[config.mk]
export PLATFORM = ihp-sg13g2
export DESIGN_NAME = frame_pixel_writer
export DESIGN_NICKNAME = d
export VERILOG_FILES = /design/src/rtl/frame_pixel_writer.sv
export SDC_FILE = /design/constraint.sdc
export NUM_CORES = 1
export LEC_CHECK = 0
export BUFFER_PORTS_ARGS = -buffer_cell sg13g2_buf_4
export CAP_MARGIN = 20
export CORE_UTILIZATION = 30
export DETAILED_ROUTE_END_ITERATION = 8
export SYNTH_ARGS = -nofsm -noshare
export SYNTH_HDL_FRONTEND = slang
export SYNTH_SLANG_ARGS = --single-unit
[constraint.sdc]
create_clock -name clk -period 2.17 [get_ports clk]
set_clock_uncertainty 0.2 [all_clocks]
set_input_delay 0.3255 -clock clk [delete_from_list [all_inputs] [get_ports clk]]
set_output_delay 0.3255 -clock clk [all_outputs]
set_load 0.02 [all_outputs]
[src/rtl/frame_pixel_writer.sv]
// Pixel sink for the board drawer: clips off-screen pixels, buffers the rest in a FIFO,
// writes them to the frame buffer when granted, and pulses frame_done once a frame is fully written.
module frame_pixel_writer #(
   parameter int unsigned DEPTH    = 16,
   parameter int unsigned SCREEN_W = 640,
   parameter int unsigned SCREEN_H = 480
) (
   input  logic        clk,
   input  logic        reset,
   input  logic        in_valid,
   input  logic [9:0]  in_x,
   input  logic [8:0]  in_y,
   input  logic [23:0] in_color,
   output logic        in_ready,
   input  logic        in_done,
   input  logic        fb_grant,
   output logic        fb_wren,
   output logic [18:0] fb_addr,
   output logic [23:0] fb_data,
   output logic        frame_done,
   output logic [7:0]  clip_count
);

   localparam int unsigned AW = $clog2(DEPTH);
   localparam logic [AW:0] FULL_COUNT = (AW + 1)'(DEPTH);

   typedef struct packed {
      logic [18:0] addr;
      logic [23:0] color;
   } entry_t;

   typedef enum logic [1:0] {
      S_IDLE,
      S_DRAIN,
      S_DONE
   } state_t;

   entry_t        r_mem [DEPTH];
   logic [AW-1:0] r_wr_ptr;
   logic [AW-1:0] r_rd_ptr;
   logic [AW:0]   r_count;
   logic          r_fb_wren;
   logic [18:0]   r_fb_addr;
   logic [23:0]   r_fb_data;
   logic [7:0]    r_clip_count;
   logic          r_done_prev;
   state_t        r_state;
   state_t        w_state_next;

   logic          w_full;
   logic          w_empty;
   logic          w_accept;
   logic          w_clip;
   logic          w_push;
   logic          w_pop;
   logic          w_done_rise;
   logic [18:0]   w_addr;

   assign w_full      = (r_count == FULL_COUNT);
   assign w_empty     = (r_count == '0);
   assign w_accept    = in_valid && !w_full;
   assign w_clip      = (32'(in_x) >= SCREEN_W) || (32'(in_y) >= SCREEN_H);
   assign w_push      = w_accept && !w_clip;
   assign w_pop       = !w_empty && fb_grant;
   assign w_done_rise = in_done && !r_done_prev;
   // Constant stride, so this reduces to shifts and adds ((y<<9)+(y<<7)+x for 640).
   assign w_addr      = 19'(32'(in_y) * SCREEN_W + 32'(in_x));

   // NOTE: the storage array has no reset; only pointers and count are cleared, so stale
   // entries are unreachable and the array can map onto plain RAM.
   always_ff @(posedge clk) begin
      if (w_push) begin
         r_mem[r_wr_ptr] <= '{addr: w_addr, color: in_color};
      end
   end

   // NOTE: all sequential state uses non-blocking assignments so every register samples
   // pre-edge values regardless of statement order.
   always_ff @(posedge clk) begin
      if (reset) begin
         r_wr_ptr     <= '0;
         r_rd_ptr     <= '0;
         r_count      <= '0;
         r_fb_wren    <= 1'b0;
         r_fb_addr    <= '0;
         r_fb_data    <= '0;
         r_clip_count <= '0;
         r_done_prev  <= 1'b1;
      end else begin
         r_done_prev <= in_done;
         if (w_push) begin
            r_wr_ptr <= r_wr_ptr + 1'b1;
         end
         if (w_pop) begin
            r_rd_ptr  <= r_rd_ptr + 1'b1;
            r_fb_addr <= r_mem[r_rd_ptr].addr;
            r_fb_data <= r_mem[r_rd_ptr].color;
         end
         r_fb_wren <= w_pop;
         case ({w_push, w_pop})
            2'b10:   r_count <= r_count + 1'b1;
            2'b01:   r_count <= r_count - 1'b1;
            default: r_count <= r_count;
         endcase
         if (w_accept && w_clip && (r_clip_count != 8'hFF)) begin
            r_clip_count <= r_clip_count + 8'd1;
         end
      end
   end

   always_ff @(posedge clk) begin
      if (reset) begin
         r_state <= S_IDLE;
      end else begin
         r_state <= w_state_next;
      end
   end

   // NOTE: the default assignment first keeps this block free of inferred latches.
   always_comb begin
      w_state_next = r_state;
      case (r_state)
         S_IDLE:  if (w_done_rise) w_state_next = S_DRAIN;
         // Wait until the last write has also left the output register.
         S_DRAIN: if (w_empty && !r_fb_wren) w_state_next = S_DONE;
         S_DONE:  w_state_next = S_IDLE;
         default: w_state_next = S_IDLE;
      endcase
   end

   always_comb begin
      frame_done = (r_state == S_DONE);
   end

   assign in_ready   = !w_full;
   assign fb_wren    = r_fb_wren;
   assign fb_addr    = r_fb_addr;
   assign fb_data    = r_fb_data;
   assign clip_count = r_clip_count;

endmodule
==> results of run 1 <==
-- area by class of cell --
class                   count  area (um2)  area share [%]
flip-flops and latches    756       37000            47.7
multi-input cells        1480       23900            30.8
repair buffers            520        6030            7.77
tie cells                 756        5490            7.07
clock buffers             113        5130            6.60
inverters                  13        76.2          0.0981
clock inverters             1        10.9          0.0140
-- logic make-up after synthesis --
logic type / share of synthesized area, %
other: 0.0114
AO/OA/AOI/OAI: 4.06
buffers and inverters: 4.58
AND/OR/NAND/NOR: 5.36
multiplexers: 27.0
flip-flops: 58.0
XOR/XNOR: 0.955
-- worst max-delay path: stages, from the launching register on --
cell and delay (ns):
dfrbpq_1 0.26, nor4_2 0.09, nand2_1 0.07, nand2_1 0.14, or2_1 0.21, nor2_1 0.11
and2_1 0.35, buf_4 0.26, mux2_1 0.18
-- sequential cells by signal, indices dropped and copies added (netlist names) --
signal and cells:
r_count 5, r_done_prev 1, fb_wren 1, r_wr_ptr 4, fb_addr 19, fb_data 24, r_rd_ptr 4, r_mem 688
r_state 2, clip_count 8
-- worst max-delay path by stage --
stage	start	slack, ns	end	depth (start not counted)
after floorplan	in_y[4]	0.20	r_mem[10][41]	11
after global placement	in_x[8]	-0.05	r_mem[6][19]	9
after detailed placement	in_x[8]	-0.11	r_mem[5][26]	10
after CTS	r_count[0]	0.09	r_mem[5][27]	9
after global routing	r_count[0]	-0.004	r_mem[8][36]	11
final	r_count[0]	0.17	r_mem[6][25]	8
-- metrics by stage --
stage | setup TNS [ns] | setup WS, ns | cell area [um2] | utilization [%]
after floorplan | 0 | 0.196 | 69300 | -
after global placement | -1.66 | -0.0514 | 72000 | 34.2
after detailed placement | -5.94 | -0.108 | 72000 | 34.2
after CTS | 0 | 0.0864 | 77600 | 36.8
after global routing | -0.00393 | -0.00393 | 77600 | 36.8
final | 0 | 0.165 | 77600 | 36.8
-- power groups by stage --
stage               sequential, mW  clock [mW]  combinational (mW)
global route                  21.0        12.3                7.71
finish                        20.9        11.7                7.21
global placement              21.1           0                7.23
detailed placement            21.1           0                7.26
CTS                           21.0        11.8                7.32
floorplan                     21.1           0                5.46
-- cells in the mapped netlist (12+ instances only) --
master,number
nand3_1,16
buf_1,162
o21ai_1,192
a21oi_1,77
mux2_1,499
buf_2,70
buf_4,49
dfrbpq_1,756
inv_1,12
xnor2_1,25
xor2_1,17
nor2_1,75
mux4_1,215
nand2_1,293
-- layer usage --
metal / up-vias / track usage [%] / part of all wire (%)
Metal1: 11306 / - / -
Metal2: 9584 / 14.6 / 55
Metal3: 139 / 10.1 / 45
Metal4: 2 / 0.0151 / 0.89
Metal5: - / 0 / 0.0017
-- repair_timing --
| action | CTS | global route |
|---|---|---|
| hold buffers | 30 | 0 |
| setup endpoints to repair | 0 | 42 |
| resized for setup | 0 | 2 |
| endpoints found under the hold margin | 68 | 0 |
| setup buffers | 0 | 1 |
==> results.txt, run 1 <==
The flow ran to the end, but the final reports show violations. The final reports fail on fanout limit. The endpoint kind of the worst setup timing path is a flop. The clock root buffer master is buf_16. The worst hold path was traced through 4 stages. The site row count came out at 121. The total net switching power came out at 7.27 mW. Max-cap violations in this run came to 0. The detailed-route via count is 21031. In the post-synthesis netlist, the biggest area contributors are dfrbpq_1 (58%), mux2_1 (14%), mux4_1 (13%), nand2_1 (3.3%), o21ai_1 (2.7%). The post-route total power came out at 39.9 mW. In the final layout, the share of cells above drive strength 1 is 11.1%. The number of failing setup endpoints in the final timing report came out at 0. The highest achievable clock rate came out at 499 MHz. The number of max-fanout violations in the final report came out at 1. The min-delay analysis places its worst path in the category in2reg. The die outline width is 496 um. The analysis attributes to cell leakage a power of 8840 nW. The worst register-to-register path ends at r_mem[6][25]. For this block, wires on Metal2 add up to 63100 um.

In this run the remaining antenna-violating nets after routing total 0. The detailed-route wire length came out at 116000 um. Net switching is 18.2% of the power. The setup check on the worst reg-to-reg path leaves a slack of 0.17 ns.

The required arrival time at the worst endpoint came out at 2.19 ns. The worst reg-to-reg path cell count came out at 8. The top cell types in the final layout, fill and taps aside, are dfrbpq_1 (756), tiehi (756), mux2_1 (499), nand2_1 (293), mux4_1 (215). The count of TritonRoute iterations in the first routing pass is 4. The top cell type's share of synthesized area is 58.0%.

In this run, synthesis produced a sequential element count of 756. The die outline area came out at 246000 um2. The count of fill cells added during filler insertion came out at 12652.

The slew at the pin closest to its max-slew limit came out at 0.494 ns. The H-tree was split into 4 levels. The count of warnings emitted by yosys came out at 1. The Metal3 routed wirelength is 51600 um. The startpoint identified for the worst hold timing path is fb_grant. Internal power comes to 32.6 mW.

The worst-skew pair later-pin latency came out at 0.35 ns. The amount of wire on Metal4 after detailed routing came out at 1030 um. The hold violation total from the final report came out at 0. The part of the power in registers is 52.6%. The number of global-route vias before repair came to 23123. The startpoint type of the worst setup path is a flop. The maximum clock insertion buffer count came out at 3. In this run the cell area of the synthesized design comes to 63800 um2. The synthesized area divided by synthesized cell count is 25.1 um2. The post-layout net count came out at 3687. Summed over all instances, the cell type with the most area after synthesis is dfrbpq_1. Data arrives at the worst endpoint at 2.03 ns. The total routing usage reported by global routing came out at 6.07%. In this run the vertical extent of the chip is 496 um. The post-synthesis instance total is 2543. Of the synthesized area, sequential elements account for 58.0%. The area of the placeable core came out at 211000 um2. The portion of total power attributed to the clock network is 29.3%. The total CTS buffers came out at 112. The mean routed wirelength per cell came out at 31.8 um.

The final HPWL from detailed placement came out at 87500 um. The number of antenna violations at the first check in global routing is 0. The first-pass GRT wire length came out at 174000 um. The largest voltage drop on the vdd net came out at 10100 uV.

The effective utilization at floorplan came out at 30.3%. The number of non-filler instances in the completed layout came out at 3639. The post-CTS clock slew at the launch and capture registers of the worst setup and hold paths is 0.03 ns. The number of well taps came out at 0. The worst hold path terminates at r_count[4]. The count of cell types in the netlist is 37.

The final RePlAce weighted congestion came out at 0.454. The average vias per placed instance came out at 5.78. The number of DRC violations after detailed-routing iteration 0 came out at 679. The clock net in this run drives a total of 756 sinks. Dividing the final minimum period by the clock period gives 92.4%. The critical path in this run is classified as reg2reg. For this run, the leading register cell type out of synthesis is dfrbpq_1.

The port buffer count came out at 101. The top-level I/O count is 102. The CTS tree is built. The worst register-to-register path begins at r_count[0]. Entering global routing, the biggest net connects 17 pins. The number of placed instances, taps included came out at 3494.

Counting I/O delays and the setup requirement, the final critical path takes 2.00 ns. In this run the tightest slew margin relative to its limit is 80.3%. The power share of the combinational group is 18.1%.

The power density over the cells is 513 nW/um2. The antenna diode count came out at 0. The total grt overflow is 0. The layout-stage area growth over the synthesis result is 21.6%. The largest fanout on the critical path came out at 8. In the routed design, unresolved DRC markers number 0. The count of final max-slew check failures came out at 0. Hold timing on the final database bottoms out at a slack of 0.0606 ns.
Note: power is estimated with default switching activity, not from simulation.
==> run 2, diff against run 1 <==
CAP_MARGIN = not set   (was 20)
CELL_PAD_IN_SITES_DETAIL_PLACEMENT = 0   (was not set)
CELL_PAD_IN_SITES_GLOBAL_PLACEMENT = 1   (was not set)
PLACE_DENSITY_LB_ADDON = 0.1   (was not set)
==> results.txt, run 2 (synthesized netlist as in run 1, its figures left out) <==
The mean routed wirelength per cell is 36.4 um (was 31.8 um). The fraction of power spent switching nets came out at 18.7% (was 18.2%). The worst setup slack after layout is 0.226 ns (was 0.165 ns).

The number of remaining DRC errors is 0 (unchanged). The worst min-delay path startpoint is r_state[1] (was fb_grant). The number of antenna-violating nets in the routed design is 0 (unchanged). The number of flip-flops in the largest register came out at 688 (unchanged). The floorplan die height came to 496 um (unchanged). The count of TritonRoute iterations in the first routing pass is 4 (unchanged). The clock sink count came out at 756 (unchanged).

The post-layout net count is 3726 (was 3687). The number of global-route vias before repair came to 23762 (was 23123). The amount of wire on Metal4 after detailed routing is 962 um (was 1030 um). The reg-to-reg setup timing slack came out at 0.23 ns (was 0.17 ns). The worst min-delay path category is reg2reg (was in2reg). The total CTS buffers is 112 (unchanged). The die outline area is 246000 um2 (unchanged). The largest voltage drop on the vdd net is 7560 uV (was 10100 uV).

The slew at the pin closest to its max-slew limit came out at 0.402 ns (was 0.494 ns). The die outline width came out at 496 um (unchanged). The destination of the critical timing path was r_mem[15][40] (was r_mem[6][25]).

The number of DRC violations after detailed-routing iteration 0 is 846 (was 679). The Metal2 layer wirelength in the final routing came out at 72200 um (was 63100 um). The detailed-route wire length came out at 134000 um (was 116000 um). The worst-skew pair later-pin latency came to 0.35 ns (about the same). The number of well taps was 0 (unchanged). The post-placement setup slack is -0.0580 ns (was -0.108 ns).

The antenna diode count came to 0 (unchanged). The power share of the combinational group came out at 18.4% (was 18.1%). The part of the power in registers came out at 52.2% (was 52.6%). The final clock period utilization by the worst path is 89.6% (was 92.4%). The end-of-flow core utilization came to 37.5% (was 36.8%).

The clock period minus final worst setup slack was 1.94 ns (was 2.00 ns). The number of max-capacitance violations reported is 0 (unchanged). The final HPWL from detailed placement came out at 99400 um (was 87500 um). The count of fill cells added during filler insertion is 12681 (was 12652). The highest achievable clock rate was 514 MHz (was 499 MHz).

The top-level I/O count is 102 (unchanged). The reg-to-reg endpoint is r_mem[15][40] (was r_mem[6][25]). The count of final max-slew check failures came out at 0 (unchanged). The effective utilization at floorplan came out at 30.3% (unchanged). The post-CTS clock slew at the launch and capture registers of the worst setup and hold paths came out at 0.03 ns (about the same). The clock root buffer master is buf_16 (unchanged). The number of failing setup endpoints in the final timing report is 0 (unchanged). The detailed-route via count came out at 21252 (was 21031). The critical path launch point is r_count[0] (unchanged). The endpoint kind of the worst setup timing path is a flop (unchanged). The post-route total power was 40.1 mW (was 39.9 mW). The number of antenna violations at the first check in global routing is 2 (was 0).

The cell area after placement is 73200 um2 (was 72000 um2). The maximum clock insertion buffer count came out at 3 (unchanged). The number of max-fanout violations in the final report came out at 1 (unchanged). The Metal3 routed wirelength came out at 60600 um (was 51600 um).

The layout-stage area growth over the synthesis result is 23.7% (was 21.6%). The leakage power came out at 8770 nW (was 8840 nW). The headroom to the max-slew limit is 84.0% (was 80.3%). The startpoint type of the worst setup path is a flop (unchanged).

The area of all placed cells without fillers came to 79000 um2 (was 77600 um2). The worst reg-to-reg path cell count came to 11 (was 8). The H-tree depth is 4 (unchanged). Violations in the final reports: fanout limit (unchanged). The first-pass GRT wire length is 195000 um (was 174000 um). The final RePlAce weighted congestion came out at 0.467 (was 0.454). The port buffer count is 101 (unchanged). The total routing usage reported by global routing is 7.02% (was 6.07%). Most frequent cells in the layout: dfrbpq_1 (756), tiehi (756), mux2_1 (499), nand2_1 (292), mux4_1 (215) (was dfrbpq_1 (756), tiehi (756), mux2_1 (499), nand2_1 (293), mux4_1 (215)). The hold violation total from the final report came out at 0 (unchanged). The total grt overflow came out at 0 (unchanged). The power density over the cells is 508 nW/um2 (was 513 nW/um2). The data arrival time of the worst path is 1.96 ns (was 2.03 ns). The highest signal layer in the routed design is Metal5 (unchanged). The area of the placeable core is 211000 um2 (unchanged).

The buffer count from post-CTS setup fixing was 0 (unchanged). The required arrival time at the worst endpoint came out at 2.19 ns (about the same). The share of cells above drive strength 1 came out at 12.1% (was 11.1%). The largest net degree at the start of global routing is 17 (unchanged). Outcome: finished with violations (unchanged).

The internal power came to 32.6 mW (about the same). The total net switching power is 7.51 mW (was 7.27 mW). The startpoint-to-endpoint class of the critical path is reg2reg (unchanged). The average vias per placed instance came out at 5.78 (about the same). Setup repair after global routing left no endpoint under its margin.

The startpoint of the worst-slack reg-to-reg timing path is r_count[0] (unchanged). The largest fanout on the critical path came out at 8 (unchanged). The register bank with the most flops is r_mem (unchanged). The CTS tree is built (unchanged). The portion of total power attributed to the clock network came out at 29.4% (was 29.3%). The site row count is 121 (unchanged).
-- run 2: final cells by class --
cell class | count | area, um2 | area share [%]
Inverter | 13 | 76.2 | 0.0965
Sequential cell | 756 | 37000 | 46.9
Timing Repair Buffer | 559 | 7340 | 9.30
Tie cell | 756 | 5490 | 6.95
Multi-Input combinational cell | 1480 | 23900 | 30.2
Clock inverter | 1 | 10.9 | 0.0138
Clock buffer | 113 | 5130 | 6.49
-- run 2: worst min path at each step --
| stage | to | slack [ns] | depth (start not counted) |
|---|---|---|---|
| after floorplan | r_state[0] | 0.05 | 1 |
| after CTS | r_mem[9][42] | 0.04 | 4 |
| after global placement | r_state[0] | 0.06 | 1 |
| final | r_state[1] | 0.08 | 1 |
| after detailed placement | r_state[1] | 0.07 | 1 |
| after global routing | r_mem[9][42] | 0.04 | 4 |
-- run 2: power groups by stage --
stage                     Sequential, mW  Combinational [mW]  Clock [mW]
final                               20.9                7.39        11.8
after global routing                21.0                7.93        12.5
after CTS                           21.0                7.53        12.0
after detailed placement            21.1                7.47           0
after global placement              21.1                7.46           0
after floorplan                     21.1                5.46           0
-- run 2: critical path, stage by stage, from the launching register on --
cell	delay, ns
dfrbpq_1	0.24
nor4_2	0.23
nand2_1	0.12
nand2_1	0.12
or2_1	0.21
nor2_1	0.09
buf_1	0.11
nand3_1	0.09
buf_4	0.14
buf_4	0.14
nand2_1	0.07
o21ai_1	0.05
-- run 2: what timing repair did --
| item | 4_1_cts | 5_1_grt |
|---|---|---|
| gates cloned | 0 | 0 |
| hold buffers | 35 | 0 |
| gates resized for setup | 1 | 2 |
| hold endpoints to repair | 78 | 0 |
| pin swaps | 0 | 0 |
| setup endpoints to repair | 3 | 51 |
-- run 2: routing by layer --
layer | track usage [%] | vias up
Metal5 | 0 | -
Metal2 | 16.6 | 9746
Metal1 | - | 11412
Metal4 | 0.0218 | 2
Metal3 | 11.8 | 92
-- run 2: metrics by stage --
| step | cells | hold WS (ns) | TNS (ns) |
|---|---|---|---|
| after CTS | 3678 | 0.0364 | 0 |
| after global routing | 3678 | 0.0405 | 0 |
| after global placement | 3529 | 0.0587 | -1.14 |
| after floorplan | 3298 | 0.0463 | 0 |
| final | 3678 | 0.0783 | 0 |
| after detailed placement | 3529 | 0.0747 | -1.16 |
==> run 3, diff against run 2 <==
BUFFER_PORTS_ARGS = not set   (was -buffer_cell sg13g2_buf_4)
DONT_BUFFER_PORTS = 1   (was not set)
==> results.txt, run 3 (synthesized netlist as in run 1, its figures left out) <==
Outcome: finished with violations (unchanged). Violations in the final reports: fanout limit (unchanged). The largest stage delay on the critical path came to 0.38 ns (was 0.24 ns).

The number of well taps was 0 (unchanged). Unrepaired setup endpoints after global routing: no (unchanged). Most frequent cells in the layout: dfrbpq_1 (756), tiehi (756), mux2_1 (499), nand2_1 (293), mux4_1 (215) (was dfrbpq_1 (756), tiehi (756), mux2_1 (499), nand2_1 (292), mux4_1 (215)). The final clock period utilization by the worst path came to 90.7% (was 89.6%). The dominant delay contributor by cell family on the critical path is buffers and inverters (was simple AND/OR/NAND/NOR gates).

The layout-stage area growth over the synthesis result is 20.2% (was 23.7%). The number of max-capacitance violations reported was 0 (unchanged). The clock root buffer master is buf_16 (unchanged). The first-pass GRT wire length is 193000 um (was 195000 um).

The slew at the pin closest to its max-slew limit is 0.505 ns (was 0.402 ns). The detailed-route via count came to 20975 (was 21252). The headroom to the max-slew limit came out at 79.9% (was 84.0%). The share of cells above drive strength 1 was 8.78% (was 12.1%).

The number of failing setup endpoints in the final timing report came out at 0 (unchanged). The number of non-filler instances in the completed layout was 3555 (was 3678). The effective utilization at floorplan came to 30.3% (unchanged). The buffer count from post-CTS setup fixing is 0 (unchanged). The largest fanout on the critical path came out at 6 (was 8). The CTS tree was built (unchanged).

The count of final max-slew check failures came out at 0 (unchanged). The maximum clock insertion buffer count was 3 (unchanged). The number of max-fanout violations in the final report is 1 (unchanged).

The required arrival time at the worst endpoint is 2.21 ns (was 2.19 ns). The post-layout net count is 3602 (was 3726). The count of TritonRoute iterations in the first routing pass is 5 (was 4). The leakage power came out at 8860 nW (was 8770 nW). The clock period minus final worst setup slack came to 1.97 ns (was 1.94 ns).

The number of global-route vias before repair is 23005 (was 23762). The final RePlAce weighted congestion is 0.469 (was 0.467). The port buffer count came out at 0 (was 101).

The data arrival time of the worst path is 2.00 ns (was 1.96 ns). The final HPWL from detailed placement is 97100 um (was 99400 um). The power density over the cells came out at 518 nW/um2 (was 508 nW/um2). The die outline area came out at 246000 um2 (unchanged). The detailed-route wire length is 137000 um (was 134000 um).

The worst setup slack after layout is 0.201 ns (was 0.226 ns). The floorplan die height is 496 um (unchanged). The H-tree depth came out at 4 (unchanged). The site row count is 121 (unchanged).

The number of antenna violations at the first check in global routing is 4 (was 2). The worst min-delay path category is in2reg (was reg2reg). The post-CTS clock slew at the launch and capture registers of the worst setup and hold paths is 0.03 ns (about the same). The area of the placeable core came to 211000 um2 (unchanged).

The hold violation total from the final report came out at 0 (unchanged). The largest voltage drop on the vdd net is 9090 uV (was 7560 uV). The post-placement setup slack was -0.110 ns (was -0.0580 ns). The highest achievable clock rate was 508 MHz (was 514 MHz).

The worst-skew pair later-pin latency came out at 0.36 ns (was 0.35 ns). The register bank with the most flops is r_mem (unchanged). The total negative slack is 0 ns (unchanged). The mean routed wirelength per cell came out at 38.6 um (was 36.4 um). The worst-case hold slack is 0.0718 ns (was 0.0783 ns). The startpoint type of the worst setup path is a flop (unchanged). The largest net degree at the start of global routing is 54 (was 17). The cell with the biggest individual delay on the critical path is dlygate4sd3_1 (was dfrbpq_1).

The startpoint-to-endpoint class of the critical path is reg2reg (unchanged). The number of antenna-violating nets in the routed design is 0 (unchanged). The top-level I/O count is 102 (unchanged). The number of buffer and inverter instances along the worst setup path came out at 2 (was 3). Cell chain of the critical path: nor4_1 > nand2_1 > buf_1 > nand3_1 > a21oi_2 > nand4_1 > xor2_1 > nor2_1 > dlygate4sd3_1 (was nor4_2 > nand2_1 > nand2_1 > or2_1 > nor2_1 > buf_1 > nand3_1 > buf_4 > buf_4 > nand2_1 > o21ai_1). The die outline width came out at 496 um (unchanged). The total routing usage reported by global routing came out at 6.99% (was 7.02%).

The average vias per placed instance came to 5.90 (was 5.78). The number of placed instances, taps included is 3317 (was 3529). The number of DRC violations after detailed-routing iteration 0 is 827 (was 846). The endpoint kind of the worst setup timing path is a flop (unchanged). The number of remaining DRC errors is 0 (unchanged). The clock sink count came out at 756 (unchanged).

The number of flip-flops in the largest register is 688 (unchanged). The total CTS buffers came to 112 (unchanged). The total grt overflow is 0 (unchanged).
## run 3: worst paths after layout
path | startpoint | to | slack (ns) | cells past startpoint
min reg2reg | r_mem[13][32] | r_mem[13][32] | 0.08 | 2
min | in_y[8] | r_mem[0][42] | 0.07 | 3
max reg2reg | r_count[1] | clip_count[3] | 0.20 | 9
max | r_count[1] | clip_count[3] | 0.20 | 9
## run 3: cell type report
class,instances,area [um2]
Clock buffer,113,5130
Sequential cell,756,37000
Timing Repair Buffer,435,5140
Multi-Input combinational cell,1480,23900
Fill cell,12798,134000
Tie cell,756,5490
Antenna cell,1,5.44
Clock inverter,1,10.9
Inverter,13,76.2
## run 3: worst register-to-register path, stage delays in order, from the launching register on
cell and delay (ns):
dfrbpq_1 0.23, nor4_1 0.09, nand2_1 0.06, buf_1 0.20, nand3_1 0.17, a21oi_2 0.16, nand4_1 0.18, xor2_1 0.13
nor2_1 0.06, dlygate4sd3_1 0.38
## run 3: metal layers
layer   GRT usage, %  vias to the layer above  wire (um)
Metal1             -                    11170          -
Metal2          16.3                     9655      72500
Metal3          11.9                      146      63300
Metal4        0.0837                        4       1550
Metal5             0                        -         36
## run 3: report_power, final
part	total, mW	switching (mW)	internal [mW]
Combinational	6.83	2.60	4.22
Sequential	21.1	0.587	20.5
Clock	11.8	4.22	7.56
## run 3: what timing repair did
item,in CTS,in global routing
hold buffers,49,0
endpoints found under the hold margin,564,0
gates resized for setup,0,4
setup endpoints to repair,0,16
## run 3: metrics by stage
stage / util, % / cell area (um2) / total power, mW
after floorplan: - / 69300 / 26.5
after global placement: 33.3 / 70300 / 28.0
after detailed placement: 33.3 / 70300 / 28.0
after CTS: 36.2 / 76200 / 40.1
after global routing: 36.4 / 76800 / 41.1
final: 36.4 / 76800 / 39.7
